### config.mk
export PLATFORM = asap7
export DESIGN_NAME = gate_unit_arbiter
export DESIGN_NICKNAME = d
export VERILOG_FILES = /design/src/rtl/gate_unit_arbiter.sv
export SDC_FILE = /design/constraint.sdc
export NUM_CORES = 1
export LEC_CHECK = 0
export BUFFER_PORTS_ARGS = -buffer_cell BUFx2_ASAP7_75t_R
export CAP_MARGIN = 20
export CELL_PAD_IN_SITES_DETAIL_PLACEMENT = 0
export CELL_PAD_IN_SITES_GLOBAL_PLACEMENT = 2
export CORE_UTILIZATION = 37
export CORNER = BC
export CTS_CLUSTER_DIAMETER = 15
export CTS_CLUSTER_SIZE = 20
export DETAILED_ROUTE_END_ITERATION = 10
export GPL_TIMING_DRIVEN = 0
export PLACE_DENSITY_LB_ADDON = 0.1
export SYNTH_ARGS = -nofsm -noshare
export SYNTH_HDL_FRONTEND = slang
export SYNTH_SLANG_ARGS = --single-unit
### constraint.sdc
# times in ps, capacitances in fF
create_clock -name clk -period 360 [get_ports clk]
set_input_delay 72 -clock clk [delete_from_list [all_inputs] [get_ports clk]]
set_output_delay 72 -clock clk [all_outputs]
set_load 2 [all_outputs]
### src/rtl/gate_unit_arbiter.sv
// Round-robin arbiter sharing one registered AND/OR/XOR/NAND unit between N_REQ clients.
// Each grant captures the winner's operands, produces one result and holds gnt until the winner releases req.
module gate_unit_arbiter #(
  parameter int N_REQ = 4,
  parameter int WIDTH = 8
) (
  input  logic                     clk,
  input  logic                     rst,
  input  logic [N_REQ-1:0]         req,
  input  logic [2*N_REQ-1:0]       op,
  input  logic [WIDTH*N_REQ-1:0]   a,
  input  logic [WIDTH*N_REQ-1:0]   b,
  output logic [N_REQ-1:0]         gnt,
  output logic [WIDTH-1:0]         y,
  output logic                     y_valid,
  output logic                     busy
);

  localparam int IW = (N_REQ > 1) ? $clog2(N_REQ) : 1;

  typedef enum logic [1:0] {
    IDLE    = 2'd0,
    EXEC    = 2'd1,
    RESP    = 2'd2,
    RELEASE = 2'd3
  } state_t;

  state_t            state_r;
  state_t            state_s;
  logic [IW-1:0]     rr_ptr_r;
  logic [IW-1:0]     win_r;
  logic [1:0]        op_l_r;
  logic [WIDTH-1:0]  a_l_r;
  logic [WIDTH-1:0]  b_l_r;
  logic [IW-1:0]     win_s;
  logic              win_found_s;
  logic [IW:0]       idx_sum_s;
  logic [IW-1:0]     idx_s;

  function automatic logic [WIDTH-1:0] gate_f(input logic [1:0] opc,
                                               input logic [WIDTH-1:0] x,
                                               input logic [WIDTH-1:0] z);
    case (opc)
      2'b00:   gate_f = x & z;
      2'b01:   gate_f = x | z;
      2'b10:   gate_f = x ^ z;
      2'b11:   gate_f = ~(x & z);
      default: gate_f = {WIDTH{1'b0}};
    endcase
  endfunction

  // Winner search: first set req bit at or after rr_ptr, wrapping upward.
  always_comb begin
    win_s       = {IW{1'b0}};
    win_found_s = 1'b0;
    idx_sum_s   = {(IW+1){1'b0}};
    idx_s       = {IW{1'b0}};
    for (int k = 0; k < N_REQ; k++) begin
      idx_sum_s = {1'b0, rr_ptr_r} + (IW+1)'(k);
      if (idx_sum_s >= (IW+1)'(N_REQ)) begin
        idx_sum_s = idx_sum_s - (IW+1)'(N_REQ);
      end else begin
        idx_sum_s = idx_sum_s;
      end
      idx_s = idx_sum_s[IW-1:0];
      if (!win_found_s && req[idx_s]) begin
        win_found_s = 1'b1;
        win_s       = idx_s;
      end else begin
        win_found_s = win_found_s;
      end
    end
  end

  // Next-state logic.
  always_comb begin
    state_s = state_r;
    case (state_r)
      IDLE: begin
        if (win_found_s) state_s = EXEC;
        else             state_s = IDLE;
      end
      EXEC:    state_s = RESP;
      RESP:    state_s = RELEASE;
      RELEASE: begin
        if (!req[win_r]) state_s = IDLE;
        else             state_s = RELEASE;
      end
      default: state_s = IDLE;
    endcase
  end

  // State register, operand capture, result and handshake outputs.
  always_ff @(posedge clk or posedge rst) begin
    if (rst) begin
      state_r  <= IDLE;
      rr_ptr_r <= {IW{1'b0}};
      win_r    <= {IW{1'b0}};
      op_l_r   <= 2'b00;
      a_l_r    <= {WIDTH{1'b0}};
      b_l_r    <= {WIDTH{1'b0}};
      gnt      <= {N_REQ{1'b0}};
      y        <= {WIDTH{1'b0}};
      y_valid  <= 1'b0;
      busy     <= 1'b0;
    end else begin
      state_r <= state_s;
      busy    <= (state_s != IDLE);
      y_valid <= 1'b0;
      case (state_r)
        IDLE: begin
          if (win_found_s) begin
            win_r  <= win_s;
            op_l_r <= op[win_s*2 +: 2];
            a_l_r  <= a[win_s*WIDTH +: WIDTH];
            b_l_r  <= b[win_s*WIDTH +: WIDTH];
          end
        end
        EXEC: begin
          y       <= gate_f(op_l_r, a_l_r, b_l_r);
          y_valid <= 1'b1;
          gnt     <= {{(N_REQ-1){1'b0}}, 1'b1} << win_r;
        end
        RESP: begin
          if (win_r == IW'(N_REQ-1)) rr_ptr_r <= {IW{1'b0}};
          else                       rr_ptr_r <= win_r + {{(IW-1){1'b0}}, 1'b1};
        end
        RELEASE: begin
          if (!req[win_r]) gnt <= {N_REQ{1'b0}};
        end
        default: begin
          gnt <= {N_REQ{1'b0}};
        end
      endcase
    end
  end

endmodule
Word-level counts from Yosys, hierarchy flattened --
Index checks and enable logic that the tools add are counted.
Operators by class: reductions and logical operators 12, shift-type cells 4, equality and inequality tests 8, add/sub/neg operators 8, div/mod/pow operators 0, bitwise logic cells 4, magnitude comparators 9, multipliers 0, multiplexer cells 30
Operator list (count):
- $shiftx A32 B6 Y8 | 2
- $pmux W8 S4 | 1
- $mux W2 | 10
- $lt A2 B3 Y1 const B | 5
- $mux W1 | 11
- $bmux W1 S2 | 5
- $eq A2 B2 Y1 const B | 5
- $ge A3 B3 Y1 const B | 3
- $and A8 B8 Y8 | 1
- $not A8 Y8 | 1
- $or A8 B8 Y8 | 1
- $pmux W2 S4 | 1
- $pmux W4 S2 | 1
- $shiftx A8 B4 Y2 | 1
- $sub A2 B1 Y2 const B | 4
- $xor A8 B8 Y8 | 1
- $add A2 B2 Y3 const B | 2
- $eq A2 B1 Y1 const B | 2
- $logic_not A2 Y1 | 2
- $mux W4 | 1
- $reduce_and A2 Y1 | 2
- $reduce_bool A2 Y1 | 2
- $shl A1 B2 Y4 const A | 1
- $add A2 B1 Y3 const B | 1
- 5 further kinds | 9
Word-level totals: bits in writable memories 0, memories 0, output and inout port bits 14, bits in latches 0, bits of input ports 78, memory bits (read-only) 0, word-level logic and storage cells 85, register bits after elaboration 38

Logic depth before layout (Yosys ltp) --
Gate-level depths: netlist (run 1).
depth in word-level cells 17, mapped depth 8, mapped depth without buffers 5

Worst setup path before layout (run 1) --
Ideal clock, no wire load.
kind input-to-reg, start input req[0], end register a_l_r[0], stages on the path 8, path buffers 3, setup time 14.8 ps, required time 345.2 ps, path slack 131.9 ps, arrival 213.3 ps, cells stage by stage BUFx6f AND3x1 AO221x1 AO21x1 BUFx6f NAND2x2 BUFx2 OA211x2
On the way: word-level cells in the longest chain between the ends 13, elaborated cells between the ends (all ways) 24, classes of those cells shift (1); mux (16); reduce/logical (7)
RTL lines:
- start, declared | RTL line 9 | input logic [N_REQ-1:0] req,
- $bmux W1 S2 | RTL line 66 | if (!win_found_s && req[idx_s]) begin
- $mux W1 (implied by the code) | RTL line 66
- $mux W1 | RTL line 66
- $logic_not A1 Y1 | RTL line 66
- $logic_and A1 B1 Y1 | RTL line 66
- $mux W1 | RTL line 66
- $logic_not A1 Y1 | RTL line 66
- $logic_and A1 B1 Y1 | RTL line 66
- $mux W1 | RTL line 66
- $logic_not A1 Y1 | RTL line 66
- $logic_and A1 B1 Y1 | RTL line 66
- $mux W2 or $mux W1 (tied branches) | RTL line 66
- $shiftx A32 B6 Y8 or $reduce_and A2 Y1 (tied branches)
- end signal, assigned | RTL line 100 | a_l_r <= {WIDTH{1'b0}};
- end signal, assigned | RTL line 115 | a_l_r <= a[win_s*WIDTH +: WIDTH];
- end, declared | RTL line 33 | logic [WIDTH-1:0] a_l_r;
Parallel ways exist; a longest one is shown, timed or not. The select of a mux whose other input is x is not followed. A chain may end at the register's enable or synchronous reset.

Final worst setup path (run 1) --
start input req[1], end register a_l_r[0]
Same word-level chain as after synthesis.

==> results of run 1 <==
[metrics by stage]
step / power, uW / setup WS [ps] / cells / hold slack (ps)
final: 1182 / 137.8 / 533 / 46.72
after global routing: 1233 / 132.4 / 533 / 47.74
after CTS: 1191 / 138.8 / 533 / 47.04
after detailed placement: 1098 / 96.13 / 527 / 46.90
after global placement: 1093 / 98.09 / 526 / 46.46
after floorplan: 981.1 / 131.9 / 358 / 49.70
[worst paths after layout]
kind                             start  slack (ps)  endpoint
setup / recovery                req[1]         138  a_l_r[0]
hold / removal                  gnt[1]          47    gnt[1]
setup reg to reg           rr_ptr_r[1]         141  a_l_r[0]
hold reg to reg                 gnt[1]          47    gnt[1]
max in group asynchronous          rst         248  a_l_r[0]
min in group asynchronous          rst          55      busy
[logic make-up (layout without fill, tap and decap cells)]
group                      after synthesis  after routing
AOI/OAI and AO/OA                      125            125
adders and majority gates                8              8
buffers and inverters                   61            158
DFF                                     38             38
other                                    1             38
and+or+nand+nor                         88             88
[cells in the final DEF (no fill, tap or decap), types with 2 or more instances in the layout]
cell and n:
BUFx2 109, OA211x2 73, DFFASRHQNx1 38, TIEHIx1 38, NAND2x1 37, AO21x1 29
INVx1 26, OR4x1 18, OR3x1 10, OA21x2 10, BUFx6f 9, MAJx2 8
AND3x1 7, AND4x1 5, BUFx4 5, NAND3x1 4, AO32x1 4, AOI21x1 3
BUFx3 3, INVx2 2, OR2x2 2, AOI221x1 2, AND2x2 2
[registers in the layout, indices dropped and copies added, names as in the netlist]
register,cells
busy,1
b_l_r,8
rr_ptr_r,2
win_r,2
gnt,4
state_r,2
op_l_r,2
y_valid,1
a_l_r,8
y,8
[layer usage]
metal  vias to the layer above  share of wire
M7                           -              0
M1                        1420              -
M6                           0              0
M3                         203           0.44
M4                          35           0.11
M5                           0          0.037
M2                        1933           0.41
[worst max-delay path: stages]
cell     delay [ps]
BUFx2            18
OR2x2            23
OR3x1            32
AND3x1           28
NAND2x2          21
BUFx2            27
OA211x2          24
[cell type report]
| cell class | count | area [sq um] | share of cell area |
|---|---|---|---|
| tap | 78 | 2.274 | 0.04232 |
| inverter | 29 | 1.327 | 0.02469 |
| tie | 38 | 1.662 | 0.03093 |
| clock buffer | 6 | 0.6853 | 0.01275 |
| multi-input combinational | 221 | 23.49 | 0.4371 |
| sequential | 38 | 14.41 | 0.2680 |
| timing repair buffer | 91 | 6.823 | 0.1270 |
| buffer | 32 | 3.076 | 0.05724 |
[where the power goes]
group / leakage [uW] / total [uW] / internal (uW) / switching [uW]
clock network: 0.000533 / 93.9 / 45.8 / 48.1
logic: 0.0232 / 749 / 392 / 357
registers: 0.00453 / 339 / 273 / 65.9
total: 0.0283 / 1180 / 711 / 471
==> key figures, run 1 <==
Drt
  • Detailed-route DRC error count: 0
  • Drt first-iter violations: 73
  • Wire length on M3: around 450 um
  • Vias per cell: 6.737
  • Total Routed Length: 1034 um
  • Routed length on M4: about 110 um
  • DR vias: 3591
  • Antenna Violating Nets Remaining: 0
  • TritonRoute pass-1 iters: 4
  • WL M2: 429 um
  • Routed WL per cell: between 1.5 and 2 um

GRT
  • M2 Usage GRT: 0.1858
  • Vias in the first global route: about 3400
  • Grt peak-use layer: M2
  • M4 GRT Util: 0.03369
  • M3 Resource Use GR: 0.1407
  • First-pass GRT wire length: 1654 um
  • Gr usage total: 0.07807
  • Grt ovf: 0
  • Largest net degree at the start of global routing: 23

Floorplan
  • Row count: 39
  • Die Wd: approximately 13 um
  • Initial Util: 0.3780
  • # IOs: 92
  • Core area: 112.0 sq um
  • Die height: 12.70 um
  • Area of the die: 161.2 sq um

Worst setup path
  • Endpoint class of the critical path: flop
  • CP Max Fanout: 10
  • CP arrival: 249 ps
  • Setup crit start kind: primary input
  • Reg2reg path depth: 8
  • Kind of critical path: in2reg
  • Required time worst endpoint: 387 ps

Synthesis
  • Cell Area, Synth: 42.34 sq um
  • Cells after Synth: 321
  • Yosys warnings: 1
  • Simple-Gate Fraction of Synth Area: 0.2028
  • Post-synthesis register bit count: 38
  • Synth unique cells: 31
  • Most frequent cell after synthesis: OA211x2
  • Post-synth top cells: 73 x OA211x2, 38 x DFFASRHQNx1, 37 x NAND2x1
  • Adder-cell share of the synthesized area: 0.02479
  • Post-synth top area share: 0.3402
  • Synth area leader: DFFASRHQNx1
  • XOR/XNOR Fraction of Synth Area: 0
  • Largest family of logic cells by synthesized area: compound AO/OA/AOI/OAI gates
  • Register area share after synthesis: 0.3402
  • Syn Area/Cell: 0.1319 sq um
  • Synth Flop Type: DFFASRHQNx1
  • Synth top area cells: DFFASRHQNx1 34%, OA211x2 20%, NAND2x1 7.6%, AO21x1 6.0%, OR4x1 4.3%
  • Fraction of the mapped netlist area in compound gates: 0.3271
  • Ys async rst share: 1.000

Clocking
  • Max Buffers Root-to-Sink: 2
  • Clock transition at path regs: 15 ps
  • Hold Buf Count CTS: 0
  • H-tree levels: 2
  • Clock Sinks: 38
  • Number of buffers created by CTS: 5
  • Skew-Pair Late Insertion Delay: 41 ps
  • Number of setup buffers added after CTS: 0
  • Root Buffer: BUFx4
  • CTS tree: done
  • Post_cts resized: 0

Place
  • GP Congestion: between 0.5 and 0.6
  • DP Area: 53.06 sq um
  • Number of port buffers: 90
  • DP HPWL: 855.1 um

Layout
  • Finished Core Util: 0.4798
  • Share of layout cells above drive strength 1: 0.5055
  • # diodes: 0
  • # nets final: about 530
  • Final instance area: ~54 sq um
  • Area grow syn2layout: 26.93%
  • Fill count: 664

Min path
  • Worst min path class: reg2reg
  • Hold Path Depth: 2

Timing
  • Setup Viol. Count Final: 0
  • Worst Skew: 2.385 ps
  • Final Critical Period: around 220 ps
  • Final Hold Fails: 0
  • Final Max Tran Viols: 0
  • Least-Margin Pin Slew: 116.5 ps
  • Slew margin rel.: 0.6359
  • F_max: roughly 4.5 GHz
  • RSZ-0062 raised after global routing: false
  • Tcrit/Tclk final: 0.6171
  • Total Neg Setup Slack: 0 ps

Pwr
  • Power per cell area: 22000 nW/um^2
  • Leak: 0.02825 uW
  • Max VDD drop: 7.454 mV

Run status
  • Outcome: finished, final reports clean

Run
  • Max-cap viol count: 0
No activity file was read; power rests on OpenSTA's default activity.
==> run 2: changes to the inputs <==
--- a/config.mk
+++ b/config.mk
@@ -5,11 +5,12 @@
 export SDC_FILE = /design/constraint.sdc
 export NUM_CORES = 1
 export LEC_CHECK = 0
+export ABC_AREA = 1
 export BUFFER_PORTS_ARGS = -buffer_cell BUFx2_ASAP7_75t_R
 export CAP_MARGIN = 20
 export CELL_PAD_IN_SITES_DETAIL_PLACEMENT = 0
 export CELL_PAD_IN_SITES_GLOBAL_PLACEMENT = 2
-export CORE_UTILIZATION = 37
+export CORE_UTILIZATION = 34
 export CORNER = BC
 export CTS_CLUSTER_DIAMETER = 15
 export CTS_CLUSTER_SIZE = 20
==> constraint.sdc (replaced) <==
# times in ps, capacitances in fF
create_clock -name clk -period 220 [get_ports clk]
set_input_delay 44 -clock clk [delete_from_list [all_inputs] [get_ports clk]]
set_output_delay 44 -clock clk [all_outputs]
set_load 2 [all_outputs]
==> key figures, run 2 <==
Run status
  • Outcome: finished with violations
  • Failing checks: negative setup slack

Timing
  • Setup Viol. Count Final: 20
  • RSZ-0062 raised after global routing: true
  • Worst Skew: 2.800 ps
  • Tcrit/Tclk final: 1.198
  • Final Critical Period: 263.5 ps
  • Final Max Tran Viols: 0
  • Slew margin rel.: 0.5988
  • F_max: roughly 3.8 GHz
  • Final Hold Fails: 0
  • Final WS setup: -43.53 ps
  • Least-Margin Pin Slew: roughly 130 ps
  • Total Neg Setup Slack: -815.7 ps

Worst setup path
  • Cell Chain, Critical Path: BUFx6f > NOR2x1 > NOR2x2 > NOR2x1 > OAI21x1 > NAND2x2 > OAI21x1 > BUFx6f > BUFx12f > NOR2x2 > NOR3x2 > OAI21x1
  • Most used cell along the critical path: OAI21x1
  • Setup crit start kind: flop
  • CP peak stage delay: 56 ps
  • Kind of critical path: reg2reg
  • CP max-delay cell: DFFASRHQNx1
  • Endpoint class of the critical path: flop
  • Required time worst endpoint: about 250 ps
  • Worst reg2reg setup slack: -44 ps
  • CP arrival: roughly 290 ps
  • CP Max Fanout: 10
  • CP Buf/Inv Count: 3
  • Worst path top cell family by delay: simple AND/OR/NAND/NOR gates

Clocking
  • CTS tree: done
  • Number of buffers created by CTS: 5
  • Skew-Pair Late Insertion Delay: 42 ps
  • Max Buffers Root-to-Sink: 2
  • H-tree levels: 2
  • Root Buffer: BUFx4
  • Clock transition at path regs: 18 ps
  • Hold Buf Count CTS: 0
  • Clock Sinks: 38

GRT
  • Grt ovf: 0
  • Vias in the first global route: 3627
  • Gr usage total: 0.06981
  • Largest net degree at the start of global routing: 22
  • First-pass GRT wire length: 1746 um

Layout
  • Fill count: slightly above 800
  • Largest regs: a_l_r (8), b_l_r (8), y (8)
  • # diodes: 0
  • Most frequent cells in the layout: 97 x BUFx2, 58 x NAND2x1, 45 x INVx1, 45 x OAI21x1
  • Commonest non-fill, non-tap cell in the layout: BUFx2
  • # nets final: approximately 640
  • Area grow syn2layout: 36.31%
  • Share of layout cells above drive strength 1: 0.3982
  • Finished Core Util: 0.4717
  • Non-filler cells, final: 653

Synthesis
  • Synth unique cells: 28
  • Syn Area/Cell: 0.1227 sq um
  • Synth area leader: DFFASRHQNx1
  • Most frequent cell after synthesis: NAND2x1
  • Cell Area, Synth: 49.06 sq um
  • Cells after Synth: 400
  • Synth top area cells: DFFASRHQNx1 29%, NAND2x1 11%, OAI21x1 11%, NOR2x1 9.1%, NOR3x1 6.2%
  • Post-synth top area share: 0.2936
  • Register area share after synthesis: 0.2936
  • Post-synthesis register bit count: 38
  • Ys async rst share: 1.000
  • Yosys warnings: 1
  • Post-synth top cells: 62 x NAND2x1, 51 x NOR2x1, 47 x INVx1
  • Synth Flop Type: DFFASRHQNx1

Floorplan
  • Core area: 141.8 sq um
  • Die Wd: roughly 14 um
  • Row count: 44
  • # IOs: 92
  • Area of the die: 196.3 sq um
  • Die height: 14.01 um
  • Initial Util: 0.3461

Drt
  • DR vias: between 3000 and 4000
  • TritonRoute pass-1 iters: 2
  • Antenna Violating Nets Remaining: 0
  • Drt first-iter violations: 56
  • Total Routed Length: roughly 1100 um
  • Detailed-route DRC error count: 0
  • Routed WL per cell: 1.695 um
  • Vias per cell: 5.658

Run
  • Max-cap viol count: 0

Place
  • Placed cell count: between 600 and 700
  • GP Congestion: between 0.5 and 0.6
  • Post-place setup slack: -71.56 ps
  • DP HPWL: around 900 um
  • Number of port buffers: 91

Min path
  • Worst min path class: in2reg
-- run 2: cell count changes after synthesis, moves of 19 or more --
cell	delta
AND2x2	+23
INVx1	+21
NAND2x1	+25
NOR2x1	+50
NOR3x1	+19
OA211x2	-72
OAI21x1	+44
-- run 2: timing repair --
| item | CTS | global route |
|---|---|---|
| endpoints found under the setup margin | 20 | 20 |
| gates resized for setup | 25 | 25 |
| pin swaps | 15 | 17 |
| cloned | 1 | 3 |
| setup buffers | 18 | 7 |
-- run 2: kinds of logic after synthesis --
logic type / after synthesis / synth area share
DFF: 38 / 0.2936
other: 1 / 0.0008915
buffers and inverters: 67 / 0.07578
and+or+nand+nor: 194 / 0.4045
xor gates and xnor gates: 2 / 0.006538
AOI/OAI and AO/OA: 98 / 0.2187
-- run 2: routing by layer --
metal	routed length, um	track usage	up-vias
M1	-	-	1578
M2	484	0.1707	1924
M3	488	0.1211	151
M4	93	0.03131	42
M5	40	0.02059	0
M6	0	0	0
M7	0	0	-
-- run 2: final timing paths --
check,from,endpoint,cells after the start
min,a[21],a_l_r[5],4
max reg2reg,rr_ptr_r[0],b_l_r[5],12
min reg2reg,y[2],y[2],2
max in group asynchronous,rst,a_l_r[1],3
max,rr_ptr_r[0],b_l_r[5],12
min in group asynchronous,rst,busy,2
-- run 2: worst min-delay path, delay by kind of cell --
kind | cells | cell delay, ps
buffers and inverters | 1 | 10
AND/OR/NAND/NOR | 2 | 23
AO/OA/AOI/OAI | 1 | 6
-- run 2: through the flow --
| stage | cell area (sq um) | hold slack (ps) |
|---|---|---|
| floorplan | 51.19 | 47.66 |
| global placement | 60.39 | 45.87 |
| detailed placement | 60.62 | 45.86 |
| CTS | 64.50 | 27.92 |
| global route | 66.88 | 27.21 |
| finish | 66.88 | 27.59 |
-- run 2: final cells by class --
cell class	instances	area (sq um)	share of cell area
Inverter	49	2.304	0.03445
Clock buffer	7	0.9769	0.01461
Multi-Input combinational cell	294	32.27	0.4824
Tap cell	88	2.566	0.03837
Tie cell	38	1.662	0.02485
Buffer	18	2.872	0.04295
Sequential cell	38	14.41	0.2154
Timing Repair Buffer	121	9.827	0.1469
Power of run 2 is not shown: default switching activity piles up to over one toggle a cycle in this logic, so the estimate is an artifact.
==> run 3: changes to the inputs <==
==> constraint.sdc (replaced) <==
# times in ps, capacitances in fF
create_clock -name clk -period 265 [get_ports clk]
set_input_delay 53 -clock clk [delete_from_list [all_inputs] [get_ports clk]]
set_output_delay 53 -clock clk [all_outputs]
set_load 2 [all_outputs]
==> key figures, run 3 (synthesis gave the netlist of run 2 again) <==
Run status
  • Outcome: finished, final reports clean

Run
  • Max-cap viol count: 0

Min path
  • Worst min path class: in2reg

Clocking
  • H-tree levels: 2
  • Hold Buf Count CTS: 0
  • Skew-Pair Late Insertion Delay: 41 ps
  • Root Buffer: BUFx4
  • CTS tree: done
  • Clock transition at path regs: around 17 ps
  • Clock Sinks: 38
  • Number of buffers created by CTS: 5
  • Max Buffers Root-to-Sink: 2

Timing
  • Final Hold Fails: 0
  • Least-Margin Pin Slew: around 120 ps
  • Final Max Tran Viols: 0
  • Worst Skew: 2.003 ps
  • Slew margin rel.: 0.6179
  • Setup Viol. Count Final: 0
  • F_max: 3.810 GHz
  • Final Critical Period: 262.4 ps
  • Tcrit/Tclk final: 0.9904
  • RSZ-0062 raised after global routing: true

Place
  • DP Area: around 60 sq um
  • Number of port buffers: 91
  • GP Congestion: 0.5340
  • DP HPWL: 902.1 um

Drt
  • Antenna Violating Nets Remaining: 0
  • TritonRoute pass-1 iters: 2
  • Vias per cell: 5.609
  • Detailed-route DRC error count: 0
  • Drt first-iter violations: a little over 80
  • Wire length on M3: 451 um
  • Routed length on M4: 100 um
  • WL M2: 485 um
  • DR top layer: M5
  • Routed WL per cell: 1.673 um
  • Total Routed Length: 1079 um
  • DR vias: around 3600

GRT
  • Largest net degree at the start of global routing: 22
  • Grt ovf: 0
  • Vias in the first global route: approximately 3600
  • Gr usage total: 0.06962
  • First-pass GRT wire length: 1735 um

Floorplan
  • Row count: 44
  • # IOs: 92
  • Initial Util: 0.3461
  • Die height: 14.01 um
  • Core area: 141.8 sq um
  • Area of the die: approximately 200 sq um
  • Die Wd: 14.01 um

Worst setup path
  • CP Max Fanout: 10
  • Kind of critical path: reg2reg
  • Setup crit start kind: flop
  • CP arrival: about 290 ps
  • Required time worst endpoint: between 200 and 300 ps
  • Endpoint class of the critical path: flop

Layout
  • Fill count: approximately 830
  • Final instance area: 64.56 sq um
  • Largest regs: a_l_r (8), b_l_r (8), y (8)
  • Commonest non-fill, non-tap cell in the layout: BUFx2
  • # nets final: 634
  • Share of layout cells above drive strength 1: 0.3662
  • Area grow syn2layout: 31.59%
  • # diodes: 0
  • Most frequent cells in the layout: 98 x BUFx2, 60 x NAND2x1, 47 x INVx1, 45 x OAI21x1, 44 x NOR2x1
## run 3: what timing repair did
action | 4_1_cts | 5_1_grt
cloned | 0 | 1
gates resized for setup | 18 | 14
setup endpoints to repair | 20 | 18
setup buffers | 15 | 4
pin swaps | 9 | 14
## run 3: final cells by class
type,instances,area [sq um],area share
inverters,49,2.245,0.03478
flip-flops and latches,38,14.41,0.2231
plain buffers,18,2.435,0.03771
tie cells,38,1.662,0.02575
multi-input cells,294,31.42,0.4867
clock buffers,8,0.9914,0.01536
repair buffers,112,8.835,0.1369
well taps,88,2.566,0.03975
## run 3: final timing paths
check	from	to	slack, ps	cells after the start
worst max register to register	rr_ptr_r[0]	b_l_r[5]	3	11
max in group asynchronous	rst	a_l_r[1]	168	3
min in group asynchronous	rst	busy	39	2
worst min-delay path	a[16]	a_l_r[0]	37	4
worst min register to register	y[4]	y[4]	46	2
worst max-delay path	rr_ptr_r[0]	b_l_r[5]	3	11
## run 3: stage by stage
stage          setup TNS, ps  cells    util  setup WS, ps  hold slack, ps
2_1_floorplan         -8.471    437       -       -0.4706           47.66
6_report                   0    645  0.4554         2.555           36.66
4_1_cts                    0    640  0.4463        0.2895           36.13
3_3_place_gp          -470.4    616  0.4239        -28.17           45.83
3_5_place_dp          -443.8    617  0.4258        -26.29           46.11
5_1_grt               -106.0    645  0.4554        -8.104           36.53
## run 3: worst max-delay path: stages, from the launching register on
cell	delay, ps
DFFASRHQNx1	56
BUFx6f	24
XOR2x2	34
OAI21x1	11
NAND2x1	12
NOR2x1	14
OAI21x1	14
BUFx6f	19
BUFx6f	17
AND2x2	16
NOR3x1	13
OAI21x1	11
## run 3: routing by layer
layer,global-route usage,up-vias
M2,0.1755,1858
M1,-,1563
M4,0.02927,40
M5,0.02186,0
M3,0.1167,157
M6,0,0
M7,0,-
Power of run 3 is left out for the same reason.
